This run uses the ASAP7 PDK with modified .lib files. The gates' delay, capacitance and power values were changed, so the results differ from those of the original ASAP7. The other PDK files (.lef, .gds, wire RC) are unchanged.

File: config.mk
export PLATFORM = asap7
export DESIGN_NAME = blend_scheduler
export DESIGN_NICKNAME = d
export VERILOG_FILES = /design/src/rtl/blend_scheduler.sv
export SDC_FILE = /design/constraint.sdc
export NUM_CORES = 1
export LEC_CHECK = 0
export BC_NLDM_LIB_FILES = /design/modified/asap7sc7p5t_AO_RVT_FF_nldm_211120.lib /design/modified/asap7sc7p5t_INVBUF_RVT_FF_nldm_220122.lib /design/modified/asap7sc7p5t_OA_RVT_FF_nldm_211120.lib /design/modified/asap7sc7p5t_SIMPLE_RVT_FF_nldm_211120.lib /design/modified/asap7sc7p5t_SEQ_RVT_FF_nldm_220123.lib
export BUFFER_PORTS_ARGS = -buffer_cell BUFx2_ASAP7_75t_R
export CAP_MARGIN = 20
export CORE_MARGIN = 1
export CORE_UTILIZATION = 33
export CORNER = BC
export DETAILED_ROUTE_END_ITERATION = 16
export PLACE_DENSITY = 0.47
export SLEW_MARGIN = 10
export SYNTH_ARGS = -nofsm -noshare
export SYNTH_HDL_FRONTEND = slang
export SYNTH_SLANG_ARGS = --single-unit
File: constraint.sdc
# times in ps, capacitances in fF
create_clock -name clk -period 350 [get_ports clk]
set_clock_uncertainty 5 [all_clocks]
set_input_delay 35 -clock clk [delete_from_list [all_inputs] [get_ports clk]]
set_output_delay 35 -clock clk [all_outputs]
set_load 0.5 [all_outputs]
File: src/rtl/blend_scheduler.sv
// -----------------------------------------------------------------------------
// blend_scheduler
//
// Front end of the alpha-blend datapath. Rasterizer fragments (address + RGBA
// + end-of-frame flag) are accepted over a valid/ready handshake into a small
// FIFO. One fragment per cycle is issued to the blender as a registered
// blend_pixel_ready strobe with registered address/colour. An in-order
// scoreboard of in-flight addresses blocks a fragment whose pixel is still in
// the blender's read-modify-write pipe. frame_ready pulses once the final
// fragment of a frame has retired.
//
// Ports
//   clk, reset                 clock, asynchronous active-low reset
//   in_valid / in_ready        fragment handshake from rasterizer
//   in_pixel_number, in_r/g/b/a, in_last   fragment payload
//   blend_pixel_ready          one-cycle issue strobe to blender
//   blend_pixel_number, blend_r/g/b/a      issued fragment (held between issues)
//   blend_write, blend_pixel_number_o      in-order retire from blender
//   frame_ready                one-cycle pulse: whole frame retired
//   busy                       frame in progress (FSM not idle)
//   order_error                sticky: retire did not match oldest in-flight
// -----------------------------------------------------------------------------
module blend_scheduler #(
   parameter int DEPTH        = 4,
   parameter int MAX_INFLIGHT = 2
) (
   input  logic        clk,
   input  logic        reset,
   input  logic        in_valid,
   output logic        in_ready,
   input  logic [16:0] in_pixel_number,
   input  logic [7:0]  in_r,
   input  logic [7:0]  in_g,
   input  logic [7:0]  in_b,
   input  logic [7:0]  in_a,
   input  logic        in_last,
   output logic        blend_pixel_ready,
   output logic [16:0] blend_pixel_number,
   output logic [7:0]  blend_r,
   output logic [7:0]  blend_g,
   output logic [7:0]  blend_b,
   output logic [7:0]  blend_a,
   input  logic        blend_write,
   input  logic [16:0] blend_pixel_number_o,
   output logic        frame_ready,
   output logic        busy,
   output logic        order_error
);

   localparam int PW = $clog2(DEPTH);
   localparam int CW = $clog2(DEPTH + 1);
   localparam int SW = $clog2(MAX_INFLIGHT + 1);

   typedef enum logic [1:0] {IDLE = 2'd0, RUN = 2'd1, DRAIN = 2'd2, DONE = 2'd3} state_t;

   typedef struct packed {
      logic [16:0] addr;
      logic [7:0]  r;
      logic [7:0]  g;
      logic [7:0]  b;
      logic [7:0]  a;
      logic        last;
   } frag_t;

   state_t         state_q, state_d;
   frag_t          fifo_mem_q [DEPTH];
   frag_t          in_frag;
   logic [PW-1:0]  wr_ptr_q, wr_ptr_d;
   logic [PW-1:0]  rd_ptr_q, rd_ptr_d;
   logic [CW-1:0]  fifo_cnt_q, fifo_cnt_d;
   logic [16:0]    sb_addr_q [MAX_INFLIGHT];
   logic [16:0]    sb_addr_d [MAX_INFLIGHT];
   logic [SW-1:0]  sb_cnt_q, sb_cnt_d;
   logic [SW-1:0]  sb_wr_idx;

   logic           bpr_q, bpr_d;
   logic [16:0]    bpn_q, bpn_d;
   logic [7:0]     br_q, br_d, bg_q, bg_d, bb_q, bb_d, ba_q, ba_d;
   logic           frame_ready_q, frame_ready_d;
   logic           busy_q, busy_d;
   logic           order_error_q, order_error_d;

   logic           fifo_empty, fifo_full, accept_ok;
   logic           push, issue, hazard, retire, bad_retire;
   logic [16:0]    head_addr;

   always_comb begin
      in_frag = '{addr: in_pixel_number, r: in_r, g: in_g, b: in_b, a: in_a, last: in_last};
   end

   // Handshake, hazard check and issue decision, all on pre-edge state
   always_comb begin
      fifo_empty = (fifo_cnt_q == '0);
      fifo_full  = (fifo_cnt_q == CW'(DEPTH));
      accept_ok  = !fifo_full && (state_q == IDLE || state_q == RUN);
      // Gated by the reset pin so in_ready reads 0 while reset is held.
      in_ready   = reset && accept_ok;
      push       = in_valid && in_ready;
      head_addr  = fifo_mem_q[rd_ptr_q].addr;

      // Compare against pre-retire contents: an entry retiring this cycle
      // still blocks its address for one more cycle.
      hazard = 1'b0;
      for (int i = 0; i < MAX_INFLIGHT; i++) begin
         if (SW'(i) < sb_cnt_q && sb_addr_q[i] == head_addr) hazard = 1'b1;
      end

      issue      = !fifo_empty && (sb_cnt_q < SW'(MAX_INFLIGHT)) && !hazard;
      retire     = blend_write && (sb_cnt_q != '0);
      bad_retire = blend_write && ((sb_cnt_q == '0) || (blend_pixel_number_o != sb_addr_q[0]));
   end

   // FIFO pointers / occupancy
   always_comb begin
      wr_ptr_d = push  ? wr_ptr_q + PW'(1) : wr_ptr_q;
      rd_ptr_d = issue ? rd_ptr_q + PW'(1) : rd_ptr_q;
      case ({push, issue})
         2'b10:   fifo_cnt_d = fifo_cnt_q + CW'(1);
         2'b01:   fifo_cnt_d = fifo_cnt_q - CW'(1);
         default: fifo_cnt_d = fifo_cnt_q;
      endcase
   end

   // Scoreboard: entry 0 is the oldest; retire shifts down, issue appends
   always_comb begin
      sb_addr_d = sb_addr_q;
      if (retire) begin
         for (int i = 0; i < MAX_INFLIGHT - 1; i++) sb_addr_d[i] = sb_addr_q[i + 1];
      end
      sb_wr_idx = sb_cnt_q - SW'(retire);
      if (issue) begin
         for (int i = 0; i < MAX_INFLIGHT; i++) begin
            if (SW'(i) == sb_wr_idx) sb_addr_d[i] = head_addr;
         end
      end
      case ({issue, retire})
         2'b10:   sb_cnt_d = sb_cnt_q + SW'(1);
         2'b01:   sb_cnt_d = sb_cnt_q - SW'(1);
         default: sb_cnt_d = sb_cnt_q;
      endcase
   end

   // Frame FSM and registered outputs
   always_comb begin
      state_d = state_q;
      case (state_q)
         IDLE:    if (push) state_d = in_last ? DRAIN : RUN;
         RUN:     if (push && in_last) state_d = DRAIN;
         // Uses post-edge occupancy so the edge sampling the final retire exits.
         DRAIN:   if (fifo_cnt_d == '0 && sb_cnt_d == '0) state_d = DONE;
         default: state_d = IDLE;
      endcase

      frame_ready_d = (state_q == DRAIN) && (state_d == DONE);
      busy_d        = (state_d != IDLE);
      order_error_d = order_error_q | bad_retire;

      bpr_d = issue;
      bpn_d = issue ? head_addr : bpn_q;
      br_d  = issue ? fifo_mem_q[rd_ptr_q].r : br_q;
      bg_d  = issue ? fifo_mem_q[rd_ptr_q].g : bg_q;
      bb_d  = issue ? fifo_mem_q[rd_ptr_q].b : bb_q;
      ba_d  = issue ? fifo_mem_q[rd_ptr_q].a : ba_q;
   end

   always_ff @(posedge clk or negedge reset) begin
      if (!reset) begin
         state_q       <= IDLE;
         wr_ptr_q      <= '0;
         rd_ptr_q      <= '0;
         fifo_cnt_q    <= '0;
         sb_cnt_q      <= '0;
         bpr_q         <= 1'b0;
         bpn_q         <= '0;
         br_q          <= '0;
         bg_q          <= '0;
         bb_q          <= '0;
         ba_q          <= '0;
         frame_ready_q <= 1'b0;
         busy_q        <= 1'b0;
         order_error_q <= 1'b0;
      end else begin
         state_q       <= state_d;
         wr_ptr_q      <= wr_ptr_d;
         rd_ptr_q      <= rd_ptr_d;
         fifo_cnt_q    <= fifo_cnt_d;
         sb_cnt_q      <= sb_cnt_d;
         bpr_q         <= bpr_d;
         bpn_q         <= bpn_d;
         br_q          <= br_d;
         bg_q          <= bg_d;
         bb_q          <= bb_d;
         ba_q          <= ba_d;
         frame_ready_q <= frame_ready_d;
         busy_q        <= busy_d;
         order_error_q <= order_error_d;
      end
   end

   // Storage only; validity is tracked by the reset counters/pointers above
   always_ff @(posedge clk) begin
      if (push) fifo_mem_q[wr_ptr_q] <= in_frag;
      sb_addr_q <= sb_addr_d;
   end

   assign blend_pixel_ready  = bpr_q;
   assign blend_pixel_number = bpn_q;
   assign blend_r            = br_q;
   assign blend_g            = bg_q;
   assign blend_b            = bb_q;
   assign blend_a            = ba_q;
   assign frame_ready        = frame_ready_q;
   assign busy               = busy_q;
   assign order_error        = order_error_q;

endmodule

File: asap7_excerpts/config.mk
# Some lines of asap7/config.mk
# The design's config.mk overrides what is set with ?=.
export DONT_USE_CELLS          = *x1p*_ASAP7* *xp*_ASAP7*
export DONT_USE_CELLS          += SDF* ICG*
export PLACE_DENSITY ?= 0.60
export MIN_ROUTING_LAYER       ?= M2
export MIN_CLK_ROUTING_LAYER   ?= M4
export MAX_ROUTING_LAYER       ?= M7
File: asap7_excerpts/tech.lef
# Some lines of asap7/lef/asap7_tech_1x_201209.lef
LAYER M2
  TYPE ROUTING ;
  DIRECTION HORIZONTAL ;
  WIDTH 0.018 ;
  PITCH 0.045 0.036 ;
END M2
LAYER M3
  TYPE ROUTING ;
  DIRECTION VERTICAL ;
  PITCH 0.036 ;
  WIDTH 0.018 ;
END M3
LAYER M4
  TYPE ROUTING ;
  DIRECTION HORIZONTAL ;
  PITCH 0.048 ;
  WIDTH 0.024 ;
END M4
LAYER M5
  TYPE ROUTING ;
  DIRECTION VERTICAL ;
  PITCH 0.048 ;
  WIDTH 0.024 ;
END M5
LAYER M6
  TYPE ROUTING ;
  DIRECTION HORIZONTAL ;
  PITCH 0.064 ;
  WIDTH 0.032 ;
END M6
LAYER M7
  TYPE ROUTING ;
  DIRECTION VERTICAL ;
  PITCH 0.064 ;
  WIDTH 0.032 ;
  TYPE ROUTING ;
  DIRECTION VERTICAL ;
END M7
# Some lines of asap7/lef/asap7sc7p5t_28_R_1x_220121a.lef
SITE asap7sc7p5t
  CLASS CORE ;
  SIZE 0.054 BY 0.270 ;
END asap7sc7p5t
File: asap7_excerpts/setRC.tcl
# Some lines of asap7/setRC.tcl
# Resistance in kohm and capacitance in fF, per um of wire. Final timing uses extracted values instead.
set_layer_rc -layer M2 -resistance 4.62311E-02 -capacitance 1.84542E-01
set_layer_rc -layer M3 -resistance 3.63251E-02 -capacitance 1.53955E-01
set_layer_rc -layer M4 -resistance 2.03083E-02 -capacitance 1.89434E-01
set_layer_rc -layer M5 -resistance 1.93005E-02 -capacitance 1.71593E-01
set_layer_rc -layer M6 -resistance 1.18619E-02 -capacitance 1.76146E-01
set_layer_rc -layer M7 -resistance 1.25311E-02 -capacitance 1.47030E-01
set_wire_rc -signal -resistance 3.23151E-02 -capacitance 1.73323E-01
set_wire_rc -clock -resistance 5.13971E-02 -capacitance 1.44549E-01
File: asap7_excerpts/modified/cells.lib
/* modified .lib: these are not the original PDK's values */
/* Excerpt of the modified library that the flow read. Cells: for some kinds of gate, the type with
   the most instances after synthesis (run 1). It also covers part of the worst setup path after
   layout (run 1). Delay tables are given for some arcs of that path, cut to the rows and columns
   near its slews and loads. Where several tables fit an arc's edges, the slowest sets its delay;
   tables that set no delay on this path are left out. The other tables are samples, cut to their
   first index points. Units and nominal conditions, the same in each file, are given once.
   Everything else is left out. */
/* /design/modified/asap7sc7p5t_AO_RVT_FF_nldm_211120.lib (modified) */
library (asap7sc7p5t_AO_RVT_FF_nldm_211120) {
  delay_model : table_lookup;
  capacitive_load_unit (1,ff);
  leakage_power_unit : "1pW";
  time_unit : "1ps";
  voltage_unit : "1V";
  input_threshold_pct_fall : 50;
  input_threshold_pct_rise : 50;
  nom_voltage : 0.77;
  output_threshold_pct_fall : 50;
  output_threshold_pct_rise : 50;
  slew_lower_threshold_pct_fall : 10;
  slew_lower_threshold_pct_rise : 10;
  slew_upper_threshold_pct_fall : 90;
  slew_upper_threshold_pct_rise : 90;
  lu_table_template (delay_template_7x7_x1) {
    variable_1 : input_net_transition;
    variable_2 : total_output_net_capacitance;
  }
  power_lut_template (power_template_7x7_x1) {
    variable_1 : input_transition_time;
    variable_2 : total_output_net_capacitance;
  }
  cell (AO21x1_ASAP7_75t_R) {
    area : 0.08748;
    leakage_power () {
      value : 54.9501;
    }
    pin (Y) {
      direction : output;
      function : "(A1 * A2) + (B)";
      internal_power () {
        related_pin : "B";
        when : "(!A1 * !A2)";
        rise_power (power_template_7x7_x1) {
          index_1 ("5, 10");
          index_2 ("0.72, 1.44, 2.88");
          values ( \
            "0.0871941, 0.0912961, 0.0948535", \
            "0.0830074, 0.0863828, 0.0900648" \
          );
        }
      }
    }
    pin (A1) {
      direction : input;
      capacitance : 0.545607;
    }
    pin (A2) {
      direction : input;
      capacitance : 0.558072;
    }
    pin (B) {
      direction : input;
      capacitance : 0.558327;
    }
  }
  cell (AOI21x1_ASAP7_75t_R) {
    area : 0.11664;
    pin (Y) {
      direction : output;
      function : "(!A1 * !B) + (!A2 * !B)";
      timing () {
        related_pin : "B";
        timing_sense : negative_unate;
        timing_type : combinational;
        when : "(A1 * !A2)";
        cell_rise (delay_template_7x7_x1) {
          index_1 ("5, 10");
          index_2 ("2.88, 5.76, 11.52");
          values ( \
            "9.78946, 15.2213, 26.0447", \
            "10.8772, 16.3356, 27.155" \
          );
        }
      }
    }
    pin (A1) {
      direction : input;
      capacitance : 1.09102;
    }
    pin (A2) {
      direction : input;
      capacitance : 0.958998;
    }
    pin (B) {
      direction : input;
      capacitance : 1.09263;
    }
  }
}
/* /design/modified/asap7sc7p5t_INVBUF_RVT_FF_nldm_220122.lib (modified) */
library (asap7sc7p5t_INVBUF_RVT_FF_nldm_211120) {
  lu_table_template (delay_template_7x7_x1) {
    variable_1 : input_net_transition;
    variable_2 : total_output_net_capacitance;
  }
  cell (BUFx2_ASAP7_75t_R) {
    area : 0.0729;
    leakage_power () {
      value : 55.6663;
    }
    pin (Y) {
      direction : output;
      function : "A";
    }
    pin (A) {
      direction : input;
      capacitance : 0.55396;
    }
  }
  cell (BUFx6f_ASAP7_75t_R) {
    area : 0.1458;
    pin (Y) {
      direction : output;
      function : "A";
      timing () {
        related_pin : "A";
        timing_sense : positive_unate;
        timing_type : combinational;
        cell_fall (delay_template_7x7_x1) {
          index_1 ("10, 20, 40");
          index_2 ("23.04, 46.08, 92.16, 184.32");
          values ( \
            "17.3998, 24.5176, 38.5538, 66.5536", \
            "19.7462, 26.8829, 40.9206, 68.9264", \
            "23.3926, 30.5542, 44.5899, 72.5469" \
          );
        }
      }
    }
    pin (A) {
      direction : input;
      capacitance : 1.27983;
    }
  }
  cell (INVx1_ASAP7_75t_R) {
    area : 0.04374;
    leakage_power () {
      value : 32.29;
    }
    pin (Y) {
      direction : output;
      function : "!A";
      timing () {
        related_pin : "A";
        timing_sense : negative_unate;
        timing_type : combinational;
        cell_rise (delay_template_7x7_x1) {
          index_1 ("5, 10");
          index_2 ("0.72, 1.44, 2.88");
          values ( \
            "3.50068, 4.83177, 7.43825", \
            "4.49689, 5.96524, 8.55998" \
          );
        }
      }
    }
    pin (A) {
      direction : input;
      capacitance : 0.581159;
    }
  }
}
/* /design/modified/asap7sc7p5t_OA_RVT_FF_nldm_211120.lib (modified) */
library (asap7sc7p5t_OA_RVT_FF_nldm_211120) {
  lu_table_template (delay_template_7x7_x1) {
    variable_1 : input_net_transition;
    variable_2 : total_output_net_capacitance;
  }
  cell (OA21x2_ASAP7_75t_R) {
    area : 0.10206;
    leakage_power () {
      value : 85.243;
    }
    pin (Y) {
      direction : output;
      function : "(A1 * B) + (A2 * B)";
      timing () {
        related_pin : "B";
        timing_sense : positive_unate;
        timing_type : combinational;
        when : "(A1 * !A2)";
        cell_rise (delay_template_7x7_x1) {
          index_1 ("5, 10, 20");
          index_2 ("1.44, 2.88");
          values ( \
            "13.1387, 15.2049", \
            "13.8823, 15.9473", \
            "15.3346, 17.3966" \
          );
        }
      }
    }
    pin (A1) {
      direction : input;
      capacitance : 0.618357;
    }
    pin (A2) {
      direction : input;
      capacitance : 0.64849;
    }
    pin (B) {
      direction : input;
      capacitance : 0.636321;
    }
  }
}
/* /design/modified/asap7sc7p5t_SIMPLE_RVT_FF_nldm_211120.lib (modified) */
library (asap7sc7p5t_SIMPLE_RVT_FF_nldm_250407) {
  lu_table_template (delay_template_7x7) {
    variable_1 : input_net_transition;
    variable_2 : total_output_net_capacitance;
  }
  power_lut_template (power_template_7x7) {
    variable_1 : input_transition_time;
    variable_2 : total_output_net_capacitance;
  }
  cell (AND3x1_ASAP7_75t_R) {
    area : 0.08748;
    cell_leakage_power : 59.9685;
    leakage_power () {
      value : 59.9685;
    }
    pin (Y) {
      direction : output;
      function : "(A * B * C)";
    }
    pin (A) {
      direction : input;
      capacitance : 0.522658;
    }
    pin (B) {
      direction : input;
      capacitance : 0.489958;
    }
    pin (C) {
      direction : input;
      capacitance : 0.516334;
    }
  }
  cell (AND5x2_ASAP7_75t_R) {
    area : 0.2916;
    pin (Y) {
      direction : output;
      function : "(A * B * C * D * E)";
      timing () {
        related_pin : "A";
        timing_sense : positive_unate;
        timing_type : combinational;
        cell_rise (delay_template_7x7) {
          index_1 ("5, 10");
          index_2 ("5.76, 11.52, 23.04");
          values ( \
            "29.6267, 38.8796, 55.3699", \
            "30.8306, 40.101, 56.5794" \
          );
        }
      }
    }
    pin (A) {
      direction : input;
      capacitance : 0.869304;
    }
    pin (B) {
      direction : input;
      capacitance : 0.83088;
    }
    pin (C) {
      direction : input;
      capacitance : 0.856312;
    }
    pin (D) {
      direction : input;
      capacitance : 0.829672;
    }
    pin (E) {
      direction : input;
      capacitance : 0.820296;
    }
  }
  cell (NAND2x1_ASAP7_75t_R) {
    area : 0.08748;
    cell_leakage_power : 81.0553;
    leakage_power () {
      value : 81.0553;
    }
    pin (Y) {
      direction : output;
      function : "(!A) + (!B)";
      timing () {
        related_pin : "A";
        timing_sense : negative_unate;
        timing_type : combinational;
        cell_rise (delay_template_7x7) {
          index_1 ("5, 10");
          index_2 ("0.72, 1.44");
          values ( \
            "4.26522, 5.36646", \
            "5.16669, 6.27451" \
          );
        }
      }
    }
    pin (A) {
      direction : input;
      capacitance : 1.1653;
    }
    pin (B) {
      direction : input;
      capacitance : 1.16699;
    }
  }
  cell (NOR2x1_ASAP7_75t_R) {
    area : 0.08748;
    cell_leakage_power : 46.7904;
    leakage_power () {
      value : 46.7904;
    }
    pin (Y) {
      direction : output;
      function : "(!A * !B)";
      timing () {
        related_pin : "A";
        timing_sense : negative_unate;
        timing_type : combinational;
        cell_rise (delay_template_7x7) {
          index_1 ("5, 10, 20");
          index_2 ("0.72, 1.44");
          values ( \
            "4.11866, 5.26536", \
            "4.85846, 6.04176", \
            "5.81156, 7.22238" \
          );
        }
      }
      internal_power () {
        related_pin : "B";
        rise_power (power_template_7x7) {
          index_1 ("5, 10, 20");
          index_2 ("0.72, 1.44");
          values ( \
            "0.349666, 0.357747", \
            "0.340682, 0.347383", \
            "0.339094, 0.342494" \
          );
        }
      }
    }
    pin (A) {
      direction : input;
      capacitance : 0.871552;
    }
    pin (B) {
      direction : input;
      capacitance : 0.883352;
    }
  }
  cell (OR2x2_ASAP7_75t_R) {
    area : 0.08748;
    pin (Y) {
      direction : output;
      function : "(A) + (B)";
      timing () {
        related_pin : "B";
        timing_sense : positive_unate;
        timing_type : combinational;
        cell_rise (delay_template_7x7) {
          index_1 ("80, 160, 320");
          index_2 ("1.44, 2.88, 5.76");
          values ( \
            "19.5422, 21.3818, 24.5105", \
            "24.2932, 26.3318, 29.5939", \
            "30.2075, 32.5425, 36.1195" \
          );
        }
      }
    }
    pin (A) {
      direction : input;
      capacitance : 0.665978;
    }
    pin (B) {
      direction : input;
      capacitance : 0.663569;
    }
  }
  cell (OR3x1_ASAP7_75t_R) {
    area : 0.08748;
    cell_leakage_power : 40.0437;
    leakage_power () {
      value : 40.0437;
    }
    pin (Y) {
      direction : output;
      function : "(A) + (B) + (C)";
    }
    pin (A) {
      direction : input;
      capacitance : 0.758286;
    }
    pin (B) {
      direction : input;
      capacitance : 0.711297;
    }
    pin (C) {
      direction : input;
      capacitance : 0.749671;
    }
  }
  cell (TIEHIx1_ASAP7_75t_R) {
    area : 0.04374;
    cell_leakage_power : 0.467017;
    leakage_power () {
      value : 0.467017;
    }
    pin (H) {
      direction : output;
      function : "1";
    }
  }
  cell (XNOR2x2_ASAP7_75t_R) {
    area : 0.16038;
    cell_leakage_power : 131.21;
    leakage_power () {
      value : 131.21;
    }
    pin (Y) {
      direction : output;
      function : "(A * B) + (!A * !B)";
      timing () {
        related_pin : "A";
        timing_sense : non_unate;
        timing_type : combinational;
        cell_rise (delay_template_7x7) {
          index_1 ("5, 10, 20");
          index_2 ("1.44, 2.88, 5.76");
          values ( \
            "18.2471, 20.2424, 23.8247", \
            "19.2638, 21.2639, 24.8426", \
            "21.0434, 23.0409, 26.6288" \
          );
        }
      }
    }
    pin (A) {
      direction : input;
      capacitance : 1.08224;
    }
    pin (B) {
      direction : input;
      capacitance : 1.01434;
    }
  }
}
/* /design/modified/asap7sc7p5t_SEQ_RVT_FF_nldm_220123.lib (modified) */
library (asap7sc7p5t_SEQ_RVT_FF_nldm_220123) {
  lu_table_template (delay_template_7x7) {
    variable_1 : input_net_transition;
    variable_2 : total_output_net_capacitance;
  }
  power_lut_template (passive_power_template_7x1) {
    variable_1 : input_transition_time;
  }
  cell (DFFASRHQNx1_ASAP7_75t_R) {
    area : 0.37908;
    pin (QN) {
      direction : output;
      function : "IQN";
      timing () {
        related_pin : "CLK";
        timing_sense : non_unate;
        timing_type : rising_edge;
        cell_fall (delay_template_7x7) {
          index_1 ("5, 10");
          index_2 ("1.44, 2.88");
          values ( \
            "32.3526, 37.4053", \
            "33.5823, 38.6356" \
          );
        }
      }
    }
    pin (CLK) {
      direction : input;
      capacitance : 0.508184;
    }
    pin (D) {
      direction : input;
      capacitance : 0.629663;
    }
    pin (RESETN) {
      direction : input;
      capacitance : 0.810938;
    }
    pin (SETN) {
      direction : input;
      capacitance : 1.1761;
    }
    ff (IQN,IQNN) {
      clear : "!SETN";
      clocked_on : "CLK";
      next_state : "!D";
      preset : "!RESETN";
    }
  }
  cell (DFFHQNx1_ASAP7_75t_R) {
    area : 0.2916;
    leakage_power () {
      value : 87.4048;
    }
    pin (QN) {
      direction : output;
      function : "IQN";
    }
    pin (CLK) {
      direction : input;
      capacitance : 0.52723;
      internal_power () {
        when : "(!D * !QN)";
        fall_power (passive_power_template_7x1) {
          index_1 ("5, 10, 20");
          values ( \
            "0.744537, 0.738527, 0.733178" \
          );
        }
      }
    }
    pin (D) {
      direction : input;
      capacitance : 0.627563;
    }
    ff (IQN,IQNN) {
      clocked_on : "CLK";
      next_state : "!D";
    }
  }
}
Results with the modified .lib:
## Word-level counts from Yosys, hierarchy flattened

Memories as Yosys holds them, arrays and structs flattened.
Index checks and enable logic that the tools add are counted.
Widths: inputs -> output; s select.

| storage, ports and cells | value |
|---|---|
| memories | 1 |
| register bits | 98 |
| memory bits (writable) | 200 |
| word-level logic and storage cells | 81 |
| input bits | 71 |

Memories:

| memory | depth | bits a word | read ports | clocked after Yosys merged registers in | write ports | RTL line | RTL |
|---|---|---|---|---|---|---|---|
| fifo_mem_q | 4 | 50 | 1 | 0 | 1 | 66 | `frag_t fifo_mem_q [DEPTH];` |

| cells by class | value |
|---|---|
| reductions and logical operators | 26 |
| eq/ne operators | 12 |
| magnitude comparators | 3 |
| muxes and demuxes | 15 |
| bitwise operators | 1 |
| add/subtract/negate cells | 7 |

Operator list:

| cell | count |
|---|---|
| $mux 17 | 3 |
| $eq 17x17->1 | 2 |
| $mux 34 | 1 |
| $ne 17x17->1 | 1 |
| $logic_and 1x1->1 | 12 |
| $eq 2x2->1 const B | 4 |
| $logic_not 2->1 | 4 |
| $mux 2 | 4 |
| $add 2x1->2 const B | 3 |
| $eq 2x1->1 const B | 3 |
| $logic_not 3->1 | 2 |
| $pmux 2 s3 | 1 |
| $pmux 3 s2 | 1 |
| $lt 1x2->1 const A | 2 |
| $mux 1 | 4 |
| $pmux 2 s2 | 1 |
| $reduce_bool 2->1 | 2 |
| $add 3x1->3 const B | 1 |
| $eq 3x3->1 const B | 1 |
| $logic_not 1->1 | 3 |
| $sub 3x1->3 const B | 1 |
| $eq 1x2->1 const A | 1 |
| $logic_or 1x1->1 | 2 |
| $lt 2x2->1 const B | 1 |
| other kinds (4) | 4 |

## Longest topological paths before layout

Gate-level depths: netlist (run 1).
An unclocked memory read counts as a cell.

| logic depth | value |
|---|---|
| word-level depth | 15 |
| gate-level depth with buffers | 13 |
| depth with buffers taken out | 9 |

## Least setup slack after synthesis (run 1)

OpenSTA, ideal clock, no wires.

| timing path | value |
|---|---|
| kind | register -> register |
| from | register rd_ptr_q[0] |
| to | register bpn_q[2], in the netlist blend_pixel_number[2] |
| stages on the path, launching flop included | 13 |
| setup slack | 113.7 ps |
| arrival time | 219.7 ps |
| cell sequence | DFFASRHQNx1 BUFx6f BUFx3 NAND2x1 OA211x2 AO21x1 XOR2x2 AND4x1 AO31x2 BUFx3 BUFx3 OR2x2 OA21x2 |

| between the ends | value |
|---|---|
| cells in the longest elaborated chain, start to end | 7 |
| elaborated cells on any way between the ends | 9 |
| those cells by class | eq/ne (2); mux (2); reduce/logical (4); memory (1) |

Ends and longest elaborated chain:

| element | RTL line | RTL |
|---|---|---|
| start, declared | 69 | `logic [PW-1:0] rd_ptr_q, rd_ptr_d;` |
| start signal, assigned | 185 | `rd_ptr_q <= rd_ptr_d;` |
| $mem_v2 4x50 (*) | - |  |
| $eq 17x17->1 | 105 | `if (SW'(i) < sb_cnt_q && sb_addr_q[i] == head_addr) hazard = 1'b1;` |
| $logic_and 1x1->1 | 105 |  |
| $mux 1 (2 in a row) | 105 |  |
| $logic_not 1->1 | 108 | `issue = !fifo_empty && (sb_cnt_q < SW'(MAX_INFLIGHT)) && !hazard;` |
| $logic_and 1x1->1 | 108 |  |
| end signal, assigned | 189 | `bpn_q <= bpn_d;` |
| end, declared | 77 | `logic [16:0] bpn_q, bpn_d;` |

Every way passes the cells marked *; elsewhere a longest branch is shown, timed or not.
A chain may end at the register's enable or synchronous reset.

## Worst setup path after layout (run 1)

| timing path | value |
|---|---|
| from | register rd_ptr_q[0] |
| to | register bpn_q[11], in the netlist blend_pixel_number[11] |

Same word-level chain as after synthesis.

## Cells and area after synthesis (run 1), for the excerpt's cell types

Instances and area:

| cell type | count | area (um^2) |
|---|---|---|
| AO21x1 | 238 | 20.820 |
| DFFHQNx1 | 230 | 67.068 |
| NOR2x1 | 204 | 17.846 |
| INVx1 | 137 | 5.992 |
| NAND2x1 | 106 | 9.273 |
| BUFx2 | 91 | 6.634 |
| OA21x2 | 70 | 7.144 |
| DFFASRHQNx1 | 64 | 24.261 |
| AOI21x1 | 34 | 3.966 |
| AND3x1 | 34 | 2.974 |
| OR3x1 | 33 | 2.887 |
| OR2x2 | 21 | 1.837 |
| XNOR2x2 | 19 | 3.047 |
| BUFx6f | 4 | 0.583 |
| AND5x2 | 2 | 0.583 |
| TIEHIx1 | 1 | 0.044 |
| types not in the excerpt (25) | 219 | 26.390 |
| all cells | 1507 | 201.350 |

## Slew, load and delay along the final worst setup path (run 1)

With extracted wires. A load is pins plus wire; the timer also models wire resistance, so a delay can differ from the table's value at that load.

| start of the path | value |
|---|---|
| kind | register -> register |
| launch clock arrival | 49.6 ps |

Arc by arc:

| cell type | arc | transitions | input wire delay (ps) | input transition (ps) | load capacitance (fF) | arc delay (ps) |
|---|---|---|---|---|---|---|
| DFFASRHQNx1 | CLK->QN | rise->fall | 0.0 | 9.7 | 2.46 | 37.0 |
| BUFx6f | A->Y | fall->fall | 0.1 | 20.0 | 74.75 | 25.3 |
| AND2x2 | A->Y | fall->fall | 23.1 | 89.5 | 1.15 | 33.9 |
| AOI21x1 | B->Y | fall->rise | 0.1 | 9.4 | 3.28 | 11.4 |
| OA22x2 | A1->Y | rise->rise | 0.3 | 23.5 | 0.93 | 17.0 |
| AND5x2 | A->Y | rise->rise | 0.1 | 5.9 | 1.23 | 22.5 |
| AND5x2 | C->Y | rise->rise | 0.2 | 11.7 | 3.46 | 32.7 |
| AO31x2 | A3->Y | rise->rise | 0.4 | 18.4 | 2.63 | 14.5 |
| BUFx6f | A->Y | rise->rise | 0.2 | 9.9 | 79.06 | 19.5 |
| OR2x2 | B->Y | rise->rise | 36.8 | 127.3 | 0.68 | 21.3 |
| OA21x2 | B->Y | rise->rise | 0.0 | 6.7 | 0.78 | 12.4 |

| at the end point | value |
|---|---|
| arrival time | 358.5 ps |
| data required time | 382.1 ps |
| setup slack | 23.7 ps |

Results with the modified .lib:
==> flow_summary.json, run 1 <==
{
  "outcome": "finished clean",
  "port_buffers": 124,
  "hpwl_mm": 3.020,
  "wirelength_mm": 4.641,
  "p_int_w": 0.004361,
  "cts_buffers": 19,
  "crit_slowest_cell": "DFFASRHQNx1",
  "clockBufferDepth": 3,
  "tightest_slew_ps": 158.9,
  "crit_arrival_ps": 358,
  "num_vias": 13620,
  "layout_common_cells": "AO21x1, BUFx2, DFFHQNx1",
  "htreeDepth": 1,
  "syn_inst": 1507,
  "regArea_sq_um": 91.33,
  "gr-total-overflow": 0,
  "dr.pass1.iters": 4,
  "hp-class": "in2reg",
  "preCtsSetupSlack_ps": 49.28,
  "finalSetupViolCount": 0,
  "ir_drop_v": 0.007972,
  "crit_required_ps": 382,
  "final_common_cell": "AO21x1",
  "dpl.cell_count": 1785,
  "cts_tree": "built",
  "fillers": 3042,
  "synth_top_area_cell": "DFFHQNx1",
  "ys.flop_type": "DFFHQNx1",
  "synth_seq_area_share_pct": 45.36,
  "clk_latency_ps": 52,
  "die_h_microns": 26.70,
  "netSwitchingFraction_pct": 38.48,
  "yosysUniqueCellTypes": 41,
  "period_minus_slack_ps": 326.3,
  "first_global_vias": 12520,
  "coreArea_sq_um": 605.0,
  "slowest_delay_ps": 37,
  "seqPwrFrac_pct": 42.9,
  "critPathBufInv": 2,
  "path_class": "reg2reg",
  "cts.sinks": 294,
  "row_count": 91,
  "nets": 1798,
  "place_congestion": 0.5449,
  "setup_ws_ps": 23.66,
  "layout-drive-gt1-share_pct": 29.14,
  "final-hold-violation-count": 0,
  "initial_core_util_pct": 33.28,
  "ant_nets": 0,
  "path_cells": "BUFx6f > AND2x2 > AOI21x1 > OA22x2 > AND5x2 > AND5x2 > AO31x2 > BUFx6f > OR2x2 > OA21x2",
  "async_flop_share_pct": 21.77,
  "power_w": 0.007089,
  "area_delta_synth_final_pct": 12.74,
  "switching_power_w": 0.002728,
  "drc_errors": 0,
  "maxCapViolations": 0,
  "via_per_inst": 7.087,
  "wire_per_inst_microns": 2.415,
  "cts_resized": 0,
  "cts_setup_buffers": 0,
  "final_cells": 1922,
  "p_leak_nw": 91.83,
  "die_x_microns": 26.70,
  "end_kind": "register",
  "p_per_area_nw_per_um2": 31230,
  "num_antenna_cells": 0,
  "comb_power_share_pct": 45.5,
  "max_freq_mhz": 3064,
  "postSynthRegisterBits": 294,
  "avgSynthCellArea_sq_um": 0.1336,
  "tns_ps": 0,
  "final_max_slew_viol_count": 0,
  "grtUsageTotal_pct": 7.779,
  "grt_pass1_wl_mm": 7.017,
  "multi_input_area_sq_um": 95.43,
  "p_clk_share_pct": 11.6,
  "fin_area_sq_um": 227.0,
  "yosys_warnings": 1,
  "ios": 125,
  "cp_top_family": "simple AND/OR/NAND/NOR gates",
  "first_iter_violations": 239,
  "clk_pin_slew_ps": 10,
  "clockRootBuffer": "BUFx8",
  "place_area_sq_um": 211.9,
  "yosysTopAreaCellShare_pct": 33.31,
  "synth_area_sq_um": 201.4,
  "rsz0062_at_grt": "no",
  "synth_area_leaders": "DFFHQNx1, DFFASRHQNx1, AO21x1, NOR2x1, NAND2x1",
  "min_period_over_period_pct": 93.24,
  "cp_max_fo": 81,
  "grt_max_degree": 82,
  "dieArea_sq_um": 712.9,
  "cp-start-kind": "register",
  "relSlewSlack_pct": 50.33
}
==> what timing repair did <==
item                       in CTS  in global routing
hold endpoints to repair      212                  4
hold buffers                  101                  2
setup endpoints to repair       0                  0
==> per-stage QoR <==
stage / util [%] / hold slack, ps
after global routing: 37.52 / 1.117
after global placement: 35.03 / 28.60
final: 37.52 / 4.755
after CTS: 37.50 / 0.04855
after detailed placement: 35.03 / 28.53
after floorplan: - / 16.48
==> worst register-to-register path, stage by stage (launching register included) <==
cell and delay, ps:
DFFASRHQNx1 37, BUFx6f 25, AND2x2 57, AOI21x1 11, OA22x2 17, AND5x2 23
AND5x2 33, AO31x2 15, BUFx6f 20, OR2x2 58, OA21x2 12
==> power groups by stage <==
| stage | registers (W) | logic, W | clock network [W] |
|---|---|---|---|
| after floorplan | 0.00297 | 0.00284 | 0 |
| after global placement | 0.00309 | 0.00320 | 0 |
| after detailed placement | 0.00308 | 0.00321 | 0 |
| after CTS | 0.00305 | 0.00324 | 0.000841 |
| after global routing | 0.00308 | 0.00342 | 0.000875 |
| final | 0.00304 | 0.00323 | 0.000821 |
==> synth_stat cells (3+ instances only) <==
master / n
OR3x1: 33
OAI21x1: 21
BUFx3: 13
OR4x1: 5
OA211x2: 64
OA21x2: 70
AO22x1: 4
XOR2x2: 5
XNOR2x1: 3
NOR3x1: 8
DFFHQNx1: 230
NOR2x1: 204
AO21x1: 238
DFFASRHQNx1: 64
AO32x1: 3
BUFx2: 91
AND3x1: 34
AND2x2: 32
BUFx6f: 4
OR2x2: 21
AO211x2: 5
AND4x1: 16
INVx1: 137
XNOR2x2: 19
OAI22x1: 4
OR5x1: 5
NAND2x1: 106
AO221x1: 15
AOI21x1: 34
==> logic make-up after synthesis <==
| kind of cell | Yosys count | synth area share [%] |
|---|---|---|
| buf+inv | 248 | 7.241 |
| other cells | 1 | 0.02172 |
| compound gates | 466 | 23.90 |
| flops | 294 | 45.36 |
| xor+xnor | 27 | 2.172 |
| simple gates | 471 | 21.30 |
==> metal layers <==
layer	share of wire (%)	track usage [%]	wire (microns)	vias to the layer above
M7	0	0	0	-
M2	45	19.36	2099	7682
M1	-	-	-	5387
M4	5.6	1.538	258	88
M3	47	15.72	2190	464
M6	0	0	0	0
M5	2.0	1.203	91	0
==> sequential cells by signal, indices dropped and copies added (netlist names) <==
| signal | count |
|---|---|
| order_error | 1 |
| blend_g | 8 |
| frame_ready | 1 |
| wr_ptr_q | 2 |
| blend_a | 8 |
| sb_addr_q | 34 |
| fifo_cnt_q | 3 |
| fifo_mem_q | 196 |
| state_q | 2 |
| sb_cnt_q | 2 |
| busy | 1 |
| blend_pixel_number | 17 |
| blend_r | 8 |
| blend_b | 8 |
| rd_ptr_q | 2 |
| blend_pixel_ready | 1 |
==> final timing paths <==
check | start | endpoint | slack (ps) | cells after the start
max in group asynchronous | reset | blend_b[4] | 281 | 5
setup reg to reg | rd_ptr_q[0] | blend_pixel_number[11] | 24 | 10
hold reg to reg | fifo_mem_q[2][41] | fifo_mem_q[2][41] | 29 | 2
setup / recovery | rd_ptr_q[0] | blend_pixel_number[11] | 24 | 10
min in group asynchronous | reset | busy | 11 | 5
hold / removal | in_pixel_number[0] | fifo_mem_q[0][33] | 5 | 3
==> layout make-up <==
cell class | instances | share of cell area, %
flip-flops and latches | 294 | 40.23
clock inverters | 8 | 0.5523
well taps | 182 | 2.338
clock buffers | 26 | 2.781
multi-input cells | 964 | 42.04
inverters | 139 | 2.691
repair buffers | 245 | 8.137
tie cells | 64 | 1.233
Note: power is estimated with default switching activity, not from simulation.
==> run 2, diff against run 1 <==
--- a/config.mk
+++ b/config.mk
@@ -12,7 +12,7 @@
 export CORE_UTILIZATION = 33
 export CORNER = BC
 export DETAILED_ROUTE_END_ITERATION = 16
-export PLACE_DENSITY = 0.47
+export PLACE_DENSITY = 0.6
 export SLEW_MARGIN = 10
 export SYNTH_ARGS = -nofsm -noshare
 export SYNTH_HDL_FRONTEND = slang
Results with the modified .lib:
==> flow_summary.json, run 2 (synthesis results as in run 1) <==
{
  "outcome": "finished with violations",
  "violations": "hold timing",
  "cts.sinks": 294,
  "r2r_slack_ps": 28,
  "netSwitchingFraction_pct": 38.20,
  "rsz0062_at_grt": "no",
  "place_congestion": 0.5567,
  "ant_nets": 0,
  "r2r-end": "blend_b[0]",
  "maxCapViolations": 0,
  "via_per_inst": 7.025,
  "hpwl_mm": 2.935,
  "final-hold-violation-count": 8,
  "wirelength_mm": 4.444,
  "drc_errors": 0,
  "gr-total-overflow": 0,
  "tns_ps": 0,
  "final_common_cell": "AO21x1",
  "row_count": 91,
  "crit_required_ps": 382,
  "cp-start-kind": "register",
  "dieArea_sq_um": 712.9,
  "num_vias": 13450,
  "power_w": 0.007032,
  "min_from": "in_a[2]",
  "largest-register": "fifo_mem_q",
  "die_x_microns": 26.70,
  "final_max_slew_viol_count": 0,
  "ir_drop_v": 0.008219,
  "clockRootBuffer": "BUFx8",
  "crit_arrival_ps": 354,
  "first_global_vias": 12280,
  "r2r_start": "rd_ptr_q[0]",
  "coreArea_sq_um": 605.0,
  "grtUsageTotal_pct": 7.405,
  "htreeDepth": 1,
  "comb_power_share_pct": 45.7,
  "hold-path-endpoint": "fifo_mem_q[3][3]",
  "wire_per_inst_microns": 2.322,
  "seqPwrFrac_pct": 43.2,
  "p_leak_nw": 91.61,
  "relSlewSlack_pct": 50.86,
  "grt_pass1_wl_mm": 6.730,
  "port_buffers": 124,
  "layout_common_cells": "AO21x1, DFFHQNx1, BUFx2",
  "clk_pin_slew_ps": 19,
  "p_clk_share_pct": 11.1,
  "max_freq_mhz": 3103,
  "layout-drive-gt1-share_pct": 28.81,
  "finalSetupViolCount": 0,
  "min_period_over_period_pct": 92.09,
  "hp-class": "in2reg",
  "first_iter_violations": 310,
  "p_int_w": 0.004345,
  "clk_latency_ps": 51,
  "switching_power_w": 0.002686,
  "initial_core_util_pct": 33.28,
  "hold_ws_ps": -1.882,
  "clockBufferDepth": 3,
  "nets": 1793,
  "path_class": "reg2reg",
  "period_minus_slack_ps": 322.3,
  "tightest_slew_ps": 157.2,
  "die_h_microns": 26.70,
  "cp_max_fo": 73,
  "cts_setup_buffers": 0,
  "hold_depth": 3,
  "dr.pass1.iters": 4,
  "ios": 125,
  "grt_max_degree": 77,
  "num_antenna_cells": 0,
  "cts_buffers": 17,
  "area_delta_synth_final_pct": 12.43,
  "cts_tree": "built",
  "fillers": 2891,
  "p_per_area_nw_per_um2": 31060,
  "largest_register_ffs": 196,
  "end_kind": "register",
  "r2r.worst_path.cells": 10
}
-- run 2: worst max path at each step --
stage | startpoint | to | slack, ps | depth (start not counted)
finish | rd_ptr_q[0] | blend_b[0] | 28 | 10
global route | rd_ptr_q[0] | blend_b[0] | 24 | 10
CTS | rd_ptr_q[0] | blend_pixel_number[15] | 54 | 10
detailed placement | rd_ptr_q[1] | blend_r[1] | 58 | 10
global placement | rd_ptr_q[1] | blend_r[3] | 60 | 10
floorplan | rd_ptr_q[0] | blend_pixel_number[2] | 114 | 12
-- run 2: per-layer routing --
metal / GRT usage [%] / vias to the layer above / wire length [microns]
M1: - / 5376 / -
M5: 1.032 / 0 / 92
M4: 1.767 / 80 / 337
M2: 17.64 / 7439 / 1843
M7: 0 / - / 0
M6: 0 / 0 / 0
M3: 15.47 / 551 / 2171
-- run 2: power groups by stage --
stage	Combinational [W]	Clock [W]	Sequential, W
2_1_floorplan	0.00284	0	0.00297
3_3_place_gp	0.00317	0	0.00308
3_5_place_dp	0.00319	0	0.00308
4_1_cts	0.00322	0.000794	0.00305
5_1_grt	0.00340	0.000831	0.00308
6_report	0.00321	0.000780	0.00304
-- run 2: timing repair --
action | CTS | global route
hold endpoints to repair | 207 | 17
resized for setup | 0 | 0
endpoints found under the setup margin | 0 | 0
hold buffers | 90 | 8
-- run 2: metrics by stage --
step | hold slack [ps] | setup WS [ps] | area [sq um] | instances | utilization, %
floorplan | 16.48 | 113.7 | 204.1 | 1570 | -
global placement | 28.56 | 60.25 | 212.2 | 1787 | 35.08
detailed placement | 28.50 | 57.63 | 212.2 | 1787 | 35.08
CTS | 0.001867 | 54.19 | 225.8 | 1906 | 37.32
global route | 0.04307 | 23.79 | 226.4 | 1914 | 37.42
finish | -1.882 | 27.70 | 226.4 | 1914 | 37.42
-- run 2: worst max-delay path, cell delays in order (launching register included) --
cell	delay [ps]
DFFASRHQNx1	41
BUFx6f	19
NAND2x1	13
OA211x2	19
OR3x1	11
AND5x2	29
AND5x2	33
AO31x2	15
BUFx6f	20
OR3x1	15
OA21x2	12
-- run 2: area by class of cell --
class	instances	area [sq um]	share of cell area, %
clock inverter	7	1.166	0.5152
inverter	139	6.109	2.699
clock buffer	22	5.847	2.583
sequential	294	91.33	40.34
tap	182	5.307	2.344
multi-input combinational	964	95.43	42.15
tie	64	2.799	1.237
timing repair buffer	242	18.40	8.128
